### config.mk
export PLATFORM = ihp-sg13g2
export DESIGN_NAME = dpi_call_arbiter
export DESIGN_NICKNAME = d
export VERILOG_FILES = /design/src/rtl/dpi_call_arbiter.sv
export SDC_FILE = /design/constraint.sdc
export NUM_CORES = 1
export LEC_CHECK = 0
export BUFFER_PORTS_ARGS = -buffer_cell sg13g2_buf_2
export CAP_MARGIN = 20
export CORE_ASPECT_RATIO = 1.5
export CORE_MARGIN = 17
export CORE_UTILIZATION = 44
export CTS_BUF_LIST = sg13g2_buf_4 sg13g2_buf_8
export DETAILED_ROUTE_END_ITERATION = 6
export GPL_TIMING_DRIVEN = 0
export PLACE_DENSITY = 0.86
export SLEW_MARGIN = 5
export SYNTH_ARGS = -nofsm -noshare
export SYNTH_HDL_FRONTEND = slang
export SYNTH_SLANG_ARGS = --single-unit
### constraint.sdc
create_clock -name clk -period 1.2 [get_ports clk]
set_input_delay 0.24 -clock clk [delete_from_list [all_inputs] [get_ports clk]]
set_output_delay 0.24 -clock clk [all_outputs]
set_load 0.02 [all_outputs]
### src/rtl/dpi_call_arbiter.sv
// rtl/dpi_call_arbiter.sv - round-robin arbiter sharing one single-outstanding DPI call bridge
// Optional wait timeout enabled by defining DPI_CALL_TIMEOUT_EN.
module dpi_call_arbiter #(
  parameter int NUM_REQ = 4,
  parameter int OP_W    = 4,
  parameter int ARG_W   = 32,
  parameter int RES_W   = 32,
  parameter int TIMEOUT = 255
) (
  input  logic                     clk,
  input  logic                     rst_n,
  input  logic [NUM_REQ-1:0]       req_valid,
  input  logic [NUM_REQ*OP_W-1:0]  req_op,
  input  logic [NUM_REQ*ARG_W-1:0] req_arg,
  output logic [NUM_REQ-1:0]       req_ready,
  output logic [NUM_REQ-1:0]       req_done,
  output logic [RES_W-1:0]         req_result,
  output logic                     req_err,
  output logic                     call_valid,
  input  logic                     call_ready,
  output logic [OP_W-1:0]          call_op,
  output logic [ARG_W-1:0]         call_arg,
  input  logic                     rsp_valid,
  input  logic [RES_W-1:0]         rsp_data,
  output logic                     busy
);

  localparam int IDX_W = (NUM_REQ > 1) ? $clog2(NUM_REQ) : 1;

  typedef enum logic [1:0] {
    IDLE  = 2'd0,
    ISSUE = 2'd1,
    WAIT  = 2'd2,
    RESP  = 2'd3
  } state_t;

  state_t             state_q, state_d;
  logic [IDX_W-1:0]   rr_ptr_q, rr_ptr_d;
  logic [IDX_W-1:0]   gnt_q, gnt_d;
  logic [OP_W-1:0]    op_q, op_d;
  logic [ARG_W-1:0]   arg_q, arg_d;
  logic [RES_W-1:0]   result_q, result_d;

  logic               grant_found;
  logic [IDX_W-1:0]   grant_idx;
  logic [IDX_W-1:0]   scan_idx;

`ifdef DPI_CALL_TIMEOUT_EN
  localparam int CNT_W = 16;
  logic [CNT_W-1:0]   cnt_q, cnt_d;
  logic               err_q, err_d;
`endif

  function automatic logic [IDX_W-1:0] next_idx(input logic [IDX_W-1:0] i);
    if (i == IDX_W'(NUM_REQ - 1)) begin
      return '0;
    end
    return i + IDX_W'(1);
  endfunction

  // Scan upward from rr_ptr with wrap; first requester found wins.
  always_comb begin
    grant_found = 1'b0;
    grant_idx   = rr_ptr_q;
    scan_idx    = rr_ptr_q;
    for (int i = 0; i < NUM_REQ; i++) begin
      if (!grant_found && req_valid[scan_idx]) begin
        grant_found = 1'b1;
        grant_idx   = scan_idx;
      end
      scan_idx = next_idx(scan_idx);
    end
  end

  always_comb begin
    state_d  = state_q;
    rr_ptr_d = rr_ptr_q;
    gnt_d    = gnt_q;
    op_d     = op_q;
    arg_d    = arg_q;
    result_d = result_q;
`ifdef DPI_CALL_TIMEOUT_EN
    cnt_d    = cnt_q;
    err_d    = err_q;
`endif
    case (state_q)
      IDLE: begin
        if (grant_found) begin
          gnt_d   = grant_idx;
          op_d    = req_op[grant_idx*OP_W +: OP_W];
          arg_d   = req_arg[grant_idx*ARG_W +: ARG_W];
          state_d = ISSUE;
        end
      end
      ISSUE: begin
        // rsp_valid is deliberately not looked at here; the bridge answers after acceptance.
        if (call_ready) begin
          state_d = WAIT;
`ifdef DPI_CALL_TIMEOUT_EN
          cnt_d   = '0;
`endif
        end
      end
      WAIT: begin
        if (rsp_valid) begin
          result_d = rsp_data;
          state_d  = RESP;
`ifdef DPI_CALL_TIMEOUT_EN
          err_d    = 1'b0;
        end else if (cnt_q + CNT_W'(1) == CNT_W'(TIMEOUT)) begin
          result_d = '1;
          err_d    = 1'b1;
          state_d  = RESP;
        end else begin
          cnt_d    = cnt_q + CNT_W'(1);
`endif
        end
      end
      RESP: begin
        rr_ptr_d = next_idx(gnt_q);
        state_d  = IDLE;
      end
      default: state_d = IDLE;
    endcase
  end

  always_ff @(posedge clk or negedge rst_n) begin
    if (!rst_n) begin
      state_q  <= IDLE;
      rr_ptr_q <= '0;
      gnt_q    <= '0;
      op_q     <= '0;
      arg_q    <= '0;
      result_q <= '0;
`ifdef DPI_CALL_TIMEOUT_EN
      cnt_q    <= '0;
      err_q    <= 1'b0;
`endif
    end else begin
      state_q  <= state_d;
      rr_ptr_q <= rr_ptr_d;
      gnt_q    <= gnt_d;
      op_q     <= op_d;
      arg_q    <= arg_d;
      result_q <= result_d;
`ifdef DPI_CALL_TIMEOUT_EN
      cnt_q    <= cnt_d;
      err_q    <= err_d;
`endif
    end
  end

  always_comb begin
    req_ready  = '0;
    req_done   = '0;
    req_result = '0;
    if (state_q == IDLE && grant_found) begin
      req_ready = NUM_REQ'(1) << grant_idx;
    end
    if (state_q == RESP) begin
      req_done   = NUM_REQ'(1) << gnt_q;
      req_result = result_q;
    end
  end

`ifdef DPI_CALL_TIMEOUT_EN
  assign req_err = (state_q == RESP) ? err_q : 1'b0;
`else
  assign req_err = 1'b0;
`endif

  assign call_valid = (state_q == ISSUE);
  assign call_op    = (state_q != IDLE) ? op_q  : '0;
  assign call_arg   = (state_q != IDLE) ? arg_q : '0;
  assign busy       = (state_q != IDLE);

endmodule
==> out/metrics.cfg, run 1 <==
[outcome]
status = finished with violations
violations = max-fanout violations, negative setup slack

[setup_path]
r2r_slack_ps = -350
start_kind = flip-flop
path_max_fanout = 6
cp_slowest_cell = dfrbpq_2
r2r-start = rr_ptr_q[0]
worstPathArrival_ps = 1350
crit_path_start = rr_ptr_q[0]
max_stage_delay_ps = 200
criticalPathCategory = flip-flop to output port
path_cells = buf_8 -> buf_1 -> and2_1 -> a221oi_1 -> o21ai_1 -> buf_8 -> buf_16 -> and2_1 -> buf_8
worstSetupEndpointType = output port
cp_common_cell = buf_8
cp.required_ps = 960

[finish]
synthToLayoutAreaGrowth_pct = 68.93
n_fill_cell = 766
layout_commonest_cell = buf_2
layout_common_cells = buf_2 (236), buf_8 (101), dfrbpq_1 (70)
final_nets = 1057
layout.area.seq_mm2 = 0.003632
layout-drive-gt1-share_pct = 51.65
multi_input_area_mm2 = 0.003877
diodes = 0

[yosys]
synth_cell_types = 27
yosys_warnings = 1
synth_xor_xnor_area_share_pct = 0.1743
synth_comb_area_leader = multiplexers
syn_nets = 664
synth_area_mm2 = 0.008328
synth_ff_type = dfrbpq_1
syn_inst = 480
synth-seq-area-share_pct = 43.54
synth.avg_cell_area_um2 = 17.35
synth_compound_area_share_pct = 13.97
muxShareOfSynthArea_pct = 15.56
yosys.area_share.simple_pct = 14.43
synth_seq_cells = 74

[timing]
fin_crit_ps = 1591
finalHoldViolCount = 0
drv_slew = 0
fmax_mhz = 628.6
drv_fanout = 1
rsz0062_at_grt = true
holdWs_ps = 207.8
worst_pin_slew_ps = 250.4
period_share_pct = 132.6
finalSetupViolations = 136
fin_ws_ps = -390.8
max_slew_margin_pct = 90.01
finClkSkew_ps = 3.219

[pwr]
pwr-share-seq_pct = 32.0
p_comb_share_pct = 57.6
p_sw_share_pct = 30.54
p_sw_mw = 5.119
p_int_mw = 11.64
cellLeakagePower_nw = 456.9
pwr-share-clk_pct = 10.4
power.density_mw_per_mm2 = 1191
peakVddDrop_mv = 25.12

[floorplan]
rows = 44
taps = 0
coreArea_mm2 = 0.01860
io_pins = 263
die_w_um = 146.3
start_util_pct = 44.77
die_h_um = 202.5
dieArea_mm2 = 0.02963

[routing]
route.detailed.drc = 0
drtIter0Drc = 353
wl_metal3_um = 10850
firstDrtPassIters = 4
wl_um = 28000
top_layer_used = Metal4
wl_metal4_um = 1682
drt-metal2-wl_um = 15470
wl_per_cell_um = 31.93
ant_nets = 0
vias = 5198
via_per_inst = 5.927

[hold_path]
hp-start = rsp_data[21]
hp-class = input port to flip-flop

[clock_tree]
ctsLongestPathBuffers = 2
clock_sinks = 74
cts_made_buffers = 17
htreeDepth = 4
cts_tree = built
clkTransAtPathRegs_ps = 30
clock_latency_ps = 230
cts-root-buf = buf_8

[job]
cap_violations = 0

[global_routing]
grt_overflow = 0
grt_pass1_vias = 5092
grt_max_degree = 17
track_usage_pct = 11.80
grt_pass1_wl_um = 38350
antenna_found_initial = 0

[placement]
io_buffers = 259
dp_hpwl_um = 20780
place_ws_ps = -948.0
place.gp.congestion = 0.6009

-- path summary, 6_finish.rpt --
path	to	depth (start not counted)
worst min-delay path	result_q[21]	2
worst max-delay path	req_ready[0]	9
worst min register to register	arg_q[31]	2
max in group asynchronous	result_q[13]	4
worst max register to register	arg_q[24]	13
min in group asynchronous	op_q[2]	2
-- power by group through the flow --
stage                     Clock (mW)  Sequential (mW)  Combinational (mW)
final                           1.74             5.37                9.66
after global routing            1.84             5.43                10.2
after CTS                       1.75             5.33                7.81
after detailed placement           0             5.35                6.16
after global placement             0             5.31                5.79
after floorplan                    0             5.26                3.99
-- per-stage QoR --
step	utilization, %	TNS [ps]	total power, mW	cell area (µm²)	std cells
final	75.63	-21570	16.76	14070	877
after global routing	75.63	-31210	17.49	14070	877
after CTS	68.99	-12980	14.90	12830	851
after detailed placement	59.32	-35220	11.51	11030	787
after global placement	57.44	-21710	11.10	10690	739
after floorplan	-	-165.9	9.251	8335	480
-- cell families (layout without fill, tap and decap cells) --
group                  after synthesis  after routing
flip-flops                          74             74
other                                1              1
AO/OA/AOI/OAI                       96             96
buffers and inverters               90            487
multiplexers                        70             70
XOR/XNOR                             1              1
AND/OR/NAND/NOR                    148            148
-- repair_timing --
| item | in CTS | in global routing |
|---|---|---|
| resized for setup | 159 | 116 |
| setup buffers | 46 | 35 |
| setup endpoints to repair | 126 | 139 |
| pin swaps | 26 | 28 |
| endpoints found under the hold margin | 0 | 0 |
| hold buffers | 0 | 0 |
-- synthesized netlist by cell type (5+ instances only) --
library cell | n | area, µm²
dfrbpq_1 | 74 | 3625
mux2_1 | 56 | 1016
nor2_1 | 48 | 348.4
inv_1 | 44 | 239.5
nand2_1 | 43 | 312.1
a221oi_1 | 38 | 551.6
a22oi_1 | 38 | 412.2
and2_1 | 37 | 335.7
buf_8 | 14 | 330.2
mux2_2 | 14 | 279.4
buf_1 | 13 | 94.35
o21ai_1 | 12 | 108.9
buf_2 | 8 | 72.58
buf_4 | 7 | 101.6
a21o_1 | 5 | 63.50
-- layout make-up --
cell class                 instances  share of cell area (%)
timing repair buffer             383                   35.48
multi-input combinational        315                   27.56
sequential                        74                   25.82
buffer                            37                   6.203
clock buffer                      17                   2.850
inverter                          44                   1.806
clock inverter                     6                  0.2321
tie                                1                 0.05159
-- worst max-delay path: cells and delay by family, from the launching register on --
family,cells,cell delay [ps]
buffers and inverters,5,450
AOI/OAI and AO/OA,2,270
and+or+nand+nor,2,210
DFF,1,200
-- sequential cells by signal, summed over array words and instances, names as in the netlist --
signal / count
arg_q: 32
result_q: 32
op_q: 4
gnt_q: 2
rr_ptr_q: 2
state_q: 2
-- per-layer routing --
metal,track usage (%),up-vias
Metal1,-,2533
Metal2,31.70,2433
Metal3,16.86,232
Metal4,0.3823,0
Metal5,0,-
No activity file was read; power rests on OpenSTA's default activity.
==> run 2: changes to the inputs <==
--- a/config.mk
+++ b/config.mk
@@ -10,7 +10,7 @@
 export CORE_ASPECT_RATIO = 1.5
 export CORE_MARGIN = 17
 export CORE_UTILIZATION = 44
-export CTS_BUF_LIST = sg13g2_buf_4 sg13g2_buf_8
+export CTS_BUF_LIST = sg13g2_buf_2
 export DETAILED_ROUTE_END_ITERATION = 6
 export GPL_TIMING_DRIVEN = 0
 export PLACE_DENSITY = 0.86
==> out/metrics.cfg, run 2 (synthesis gave the netlist of run 1 again) <==
[finish]
multi_input_area_mm2 = 0.003910  ; +0.84%
final_cell_count_no_fill = 875  ; -0.23%
top_regs = arg_q x32, result_q x32, op_q x4
diodes = 0  ; unchanged
layout_commonest_cell = buf_2
n_fill_cell = 723  ; -5.6%
synthToLayoutAreaGrowth_pct = 72.18
fin_util_pct = 77.09  ; +1.5 points
layout.area.seq_mm2 = 0.003632  ; unchanged
layout-drive-gt1-share_pct = 54.40  ; +2.7 points
final_cell_area_mm2 = 0.01434  ; +1.9%
final_nets = 1055  ; -0.19%
layout_common_cells = buf_2 (258), buf_8 (80), dfrbpq_1 (70)

[floorplan]
dieArea_mm2 = 0.02963  ; unchanged
io_pins = 263  ; unchanged
taps = 0  ; unchanged
coreArea_mm2 = 0.01860  ; unchanged
rows = 44  ; unchanged
die_h_um = 202.5  ; unchanged
die_w_um = 146.3  ; unchanged
start_util_pct = 44.77  ; unchanged

[pwr]
p_comb_share_pct = 62.6  ; +5.0 points
peakVddDrop_mv = 20.04  ; -20%
p_sw_share_pct = 31.31  ; +0.76 points
pwr-share-clk_pct = 5.3  ; -5.1 points
cellLeakagePower_nw = 453.3  ; -0.78%
pwr-share-seq_pct = 32.0  ; about the same
p_int_mw = 11.46  ; -1.6%
power_mw = 16.68  ; -0.50%
p_sw_mw = 5.221  ; +2.0%
power.density_mw_per_mm2 = 1163  ; -2.4%

[clock_tree]
cts-root-buf = buf_2
ctsLongestPathBuffers = 2  ; unchanged
clock_latency_ps = 340  ; +110 ps
cts_made_buffers = 17  ; unchanged
cts_tree = built
htreeDepth = 4  ; unchanged
clkTransAtPathRegs_ps = 70  ; +40 ps
ctsHoldBuffers = 0  ; unchanged
clock_sinks = 74  ; unchanged

[setup_path]
path_cells = buf_8 -> mux2_1 -> o21ai_1 -> buf_4 -> buf_16 -> buf_16 -> buf_16 -> and3_2 -> buf_8
max_stage_delay_ps = 220  ; +20 ps
path_max_fanout = 7  ; +1
cp_top_family = buffers and inverters
worstSetupEndpointType = output port
cp_common_cell = buf_16
cp.required_ps = 960  ; about the same
worstPathArrival_ps = 1460  ; +110 ps
critPathBufInv = 6  ; +1
cp_slowest_cell = dfrbpq_2
criticalPathCategory = flip-flop to output port
start_kind = flip-flop

[routing]
wl_um = 28890  ; +3.2%
drt-metal2-wl_um = 16160  ; +4.4%
wl_metal4_um = 1777  ; +5.6%
wl_metal3_um = 10900  ; +0.48%
drtIter0Drc = 352  ; -0.28%
wl_per_cell_um = 33.02  ; +3.4%
route.detailed.drc = 0  ; unchanged
ant_nets = 0  ; unchanged
firstDrtPassIters = 4  ; unchanged
vias = 5159  ; -0.75%
via_per_inst = 5.896  ; -0.52%

[global_routing]
grt_overflow = 0  ; unchanged
antenna_found_initial = 0  ; unchanged
track_usage_pct = 11.58  ; -0.22 points
grt_max_degree = 17  ; unchanged
grt_pass1_vias = 4979  ; -2.2%
grt_pass1_wl_um = 37580  ; -2.0%

[placement]
place.gp.congestion = 0.6009  ; unchanged
post-place-cells = 787  ; unchanged
dpl_cell_area_mm2 = 0.01103  ; unchanged
dp_hpwl_um = 20780  ; unchanged
io_buffers = 259  ; unchanged

[outcome]
status = finished with violations
violations = max-fanout violations, negative setup slack

[timing]
drv_fanout = 1  ; unchanged
max_slew_margin_pct = 89.78  ; -0.23 points
finalHoldViolCount = 0  ; unchanged
finalSetupViolations = 146  ; +7.4%
drv_slew = 0  ; unchanged
rsz0062_at_grt = true
fin_crit_ps = 1697  ; +106.1 ps
fin_ws_ps = -496.9  ; -106.1 ps
finClkSkew_ps = 12.90  ; +9.677 ps
fmax_mhz = 589.3  ; -6.3%
holdWs_ps = 91.54  ; -116.3 ps
period_share_pct = 141.4  ; +8.8 points
worst_pin_slew_ps = 256.3  ; +5.820 ps

[hold_path]
hp-class = input port to flip-flop

[job]
cap_violations = 0  ; unchanged

run 2: changes by cell type in the layout (fill, tap and decap cells not counted), moves of 15 or more:
cell	before	now
buf_2	236	258
buf_1	62	47
buf_8	101	80
buf_16	24	39
run 2: cell type report:
class	instances	share of cell area (%)
multi-input combinational	315	27.27
buffer	41	7.238
sequential	74	25.33
timing repair buffer	377	37.00
tie	1	0.05061
clock buffer	17	1.076
clock inverter	6	0.2278
inverter	44	1.809
run 2: what timing repair did:
item	4_1_cts	5_1_grt
resized for setup	149	169
setup endpoints to repair	138	145
setup buffers	31	42
pin swaps	20	62
run 2: worst paths after layout:
| kind | from | end | slack (ps) | cells past startpoint |
|---|---|---|---|---|
| setup / recovery | rr_ptr_q[1] | req_ready[3] | -500 | 9 |
| setup reg to reg | state_q[1] | result_q[0] | -310 | 14 |
| hold reg to reg | arg_q[0] | arg_q[0] | 320 | 2 |
| max in group asynchronous | rst_n | result_q[5] | 290 | 4 |
| min in group asynchronous | rst_n | op_q[2] | 260 | 2 |
| hold / removal | rsp_data[26] | result_q[26] | 90 | 2 |
run 2: per-stage QoR:
stage                     worst slack (ps)  setup TNS (ps)
after global routing                -628.1          -49300
after CTS                           -504.0          -20310
after global placement              -322.8          -21710
final                               -496.9          -35700
after floorplan                     -57.27          -165.9
after detailed placement            -948.0          -35220
run 2: power by group through the flow:
stage / clock (mW) / sequential, mW / combinational, mW
after detailed placement: 0 / 5.35 / 6.16
after CTS: 0.865 / 5.29 / 7.77
after floorplan: 0 / 5.26 / 3.99
final: 0.890 / 5.34 / 10.4
after global placement: 0 / 5.31 / 5.79
after global routing: 0.998 / 5.41 / 11.0
run 2: routing by layer:
layer	track usage, %	up-vias	part of all wire [%]
Metal5	0	-	0.20
Metal2	31.20	2413	56
Metal1	-	2521	-
Metal4	0.4129	5	6.2
Metal3	16.44	220	38
==> run 3: changes to the inputs <==
--- a/config.mk
+++ b/config.mk
@@ -7,7 +7,7 @@
 export LEC_CHECK = 0
 export BUFFER_PORTS_ARGS = -buffer_cell sg13g2_buf_2
 export CAP_MARGIN = 20
-export CORE_ASPECT_RATIO = 1.5
+export CORE_ASPECT_RATIO = 0.5
 export CORE_MARGIN = 17
 export CORE_UTILIZATION = 44
 export CTS_BUF_LIST = sg13g2_buf_2
==> out/metrics.cfg, run 3 (synthesis gave the netlist of run 1 again) <==
[routing]
wl_metal4_um = 3470  ; +95%
drtIter0Drc = 776  ; +120%
top_layer_used = Metal5
vias = 5625  ; +9.0%
wl_um = 30560  ; +5.8%
drt-metal2-wl_um = 15920  ; -1.5%
ant_nets = 0  ; unchanged
route.detailed.drc = 0  ; unchanged
wl_per_cell_um = 35.86  ; +8.6%
firstDrtPassIters = 5  ; +1
wl_metal3_um = 11080  ; +1.7%
via_per_inst = 6.602  ; +12%

[finish]
top_regs = arg_q x32, result_q x32, op_q x4
multi_input_area_mm2 = 0.003896  ; -0.37%
n_fill_cell = 677  ; -6.4%
synthToLayoutAreaGrowth_pct = 60.31
diodes = 0  ; unchanged
final_cell_area_mm2 = 0.01335  ; -6.9%
layout_common_cells = buf_2 (247), buf_8 (80), dfrbpq_1 (70)
fin_util_pct = 72.85  ; -4.2 points
layout_commonest_cell = buf_2
layout.area.seq_mm2 = 0.003632  ; unchanged
final_cell_count_no_fill = 852  ; -2.6%
final_nets = 1032  ; -2.2%
layout-drive-gt1-share_pct = 51.88  ; -2.5 points

[pwr]
power.density_mw_per_mm2 = 1180  ; +1.5%
peakVddDrop_mv = 18.80  ; -6.1%
power_mw = 15.76  ; -5.5%
cellLeakagePower_nw = 487.4  ; +7.5%

[floorplan]
rows = 25  ; -43%
start_util_pct = 45.45  ; +0.67 points
coreArea_mm2 = 0.01833  ; -1.5%
die_w_um = 228.6  ; +56%
taps = 0  ; unchanged
io_pins = 263  ; unchanged
die_h_um = 131.3  ; -35%
dieArea_mm2 = 0.03001  ; +1.3%

[timing]
drv_fanout = 1  ; unchanged
setup-tns-final_ps = -26500  ; +9200 ps
finClkSkew_ps = 24.66  ; +11.76 ps
fmax_mhz = 540.7  ; -8.2%
fin_ws_ps = -649.3  ; -152.4 ps
finalSetupViolations = 115  ; -21%
drv_slew = 0  ; unchanged
max_slew_margin_pct = 89.63  ; -0.15 points
period_share_pct = 154.1  ; +13 points
holdWs_ps = 95.08  ; +3.536 ps
rsz0062_at_grt = true
finalHoldViolCount = 0  ; unchanged
worst_pin_slew_ps = 260.0  ; +3.772 ps
fin_crit_ps = 1849  ; +152.4 ps

[setup_path]
cp_common_cell = buf_16
path_max_fanout = 8  ; +1
r2r-start = rr_ptr_q[1]
cp_top_family = buffers and inverters
cp.required_ps = 960  ; about the same
criticalPathCategory = flip-flop to output port
cp_slowest_cell = dfrbpq_2
r2r_slack_ps = -420  ; -110 ps
worstPathArrival_ps = 1610  ; +150 ps
path_cells = nor2b_2 -> o21ai_1 -> o21ai_1 -> buf_4 -> buf_16 -> buf_16 -> buf_16 -> buf_16 -> buf_8 -> nor3_2 -> buf_2
worstSetupEndpointType = output port
critPathBufInv = 7  ; +1
start_kind = flip-flop
max_stage_delay_ps = 270  ; +50 ps
crit_path_start = rr_ptr_q[0]

[hold_path]
hp-class = input port to flip-flop
hp-start = rsp_data[24]

[global_routing]
grt_max_degree = 17  ; unchanged
grt_pass1_vias = 5200  ; +4.4%
grt_pass1_wl_um = 39640  ; +5.5%
grt_overflow = 0  ; unchanged
track_usage_pct = 11.67  ; +0.091 points
antenna_found_initial = 0  ; unchanged

[outcome]
violations = max-fanout violations, negative setup slack
status = finished with violations

[placement]
place_ws_ps = -1072  ; -123.6 ps
dp_hpwl_um = 21030  ; +1.2%
place.gp.congestion = 0.5814  ; -3.2%
post-place-cells = 789  ; +0.25%
dpl_cell_area_mm2 = 0.01105  ; +0.13%
io_buffers = 259  ; unchanged

[job]
cap_violations = 0  ; unchanged

[clock_tree]
cts_tree = built
cts_made_buffers = 17  ; unchanged
ctsLongestPathBuffers = 2  ; unchanged
clock_latency_ps = 340  ; about the same
ctsHoldBuffers = 0  ; unchanged
clkTransAtPathRegs_ps = 70  ; about the same
clock_sinks = 74  ; unchanged
htreeDepth = 4  ; unchanged
cts-root-buf = buf_2

run 3: report_power, final:
| part | internal [mW] | switching [mW] |
|---|---|---|
| clock network | 0.292 | 0.621 |
| logic | 5.25 | 4.24 |
| registers | 5.00 | 0.366 |
| total | 10.5 | 5.22 |
run 3: worst paths after layout:
check,endpoint,cells after the start
min,result_q[24],2
max reg2reg,arg_q[30],13
max,req_ready[1],11
min in group asynchronous,arg_q[30],2
min reg2reg,result_q[3],1
max in group asynchronous,arg_q[19],4
run 3: what timing repair did:
item / in CTS / in global routing
setup endpoints to repair: 139 / 139
setup buffers: 23 / 23
gates resized for setup: 139 / 96
pin swaps: 8 / 29
run 3: cell type report:
type | instances | share of cell area, %
Inverter | 44 | 1.930
Buffer | 42 | 6.646
Clock inverter | 6 | 0.2446
Sequential cell | 74 | 27.21
Multi-Input combinational cell | 315 | 29.18
Tie cell | 1 | 0.05436
Clock buffer | 17 | 1.155
Timing Repair Buffer | 353 | 33.58
run 3: per-layer routing:
metal	track usage, %	vias up
Metal5	0	-
Metal3	15.89	483
Metal2	31.47	2658
Metal4	1.123	14
Metal1	-	2470
run 3: worst reg2reg max path, stage by stage (launching register included):
cell      delay, ps
dfrbpq_2        220
buf_8            80
mux2_1          160
o21ai_1         160
buf_4           160
buf_16           80
buf_16           60
buf_16           60
buf_1           110
buf_16          100
buf_16           60
mux2_1          170
nand2_2          50
a22oi_1          50
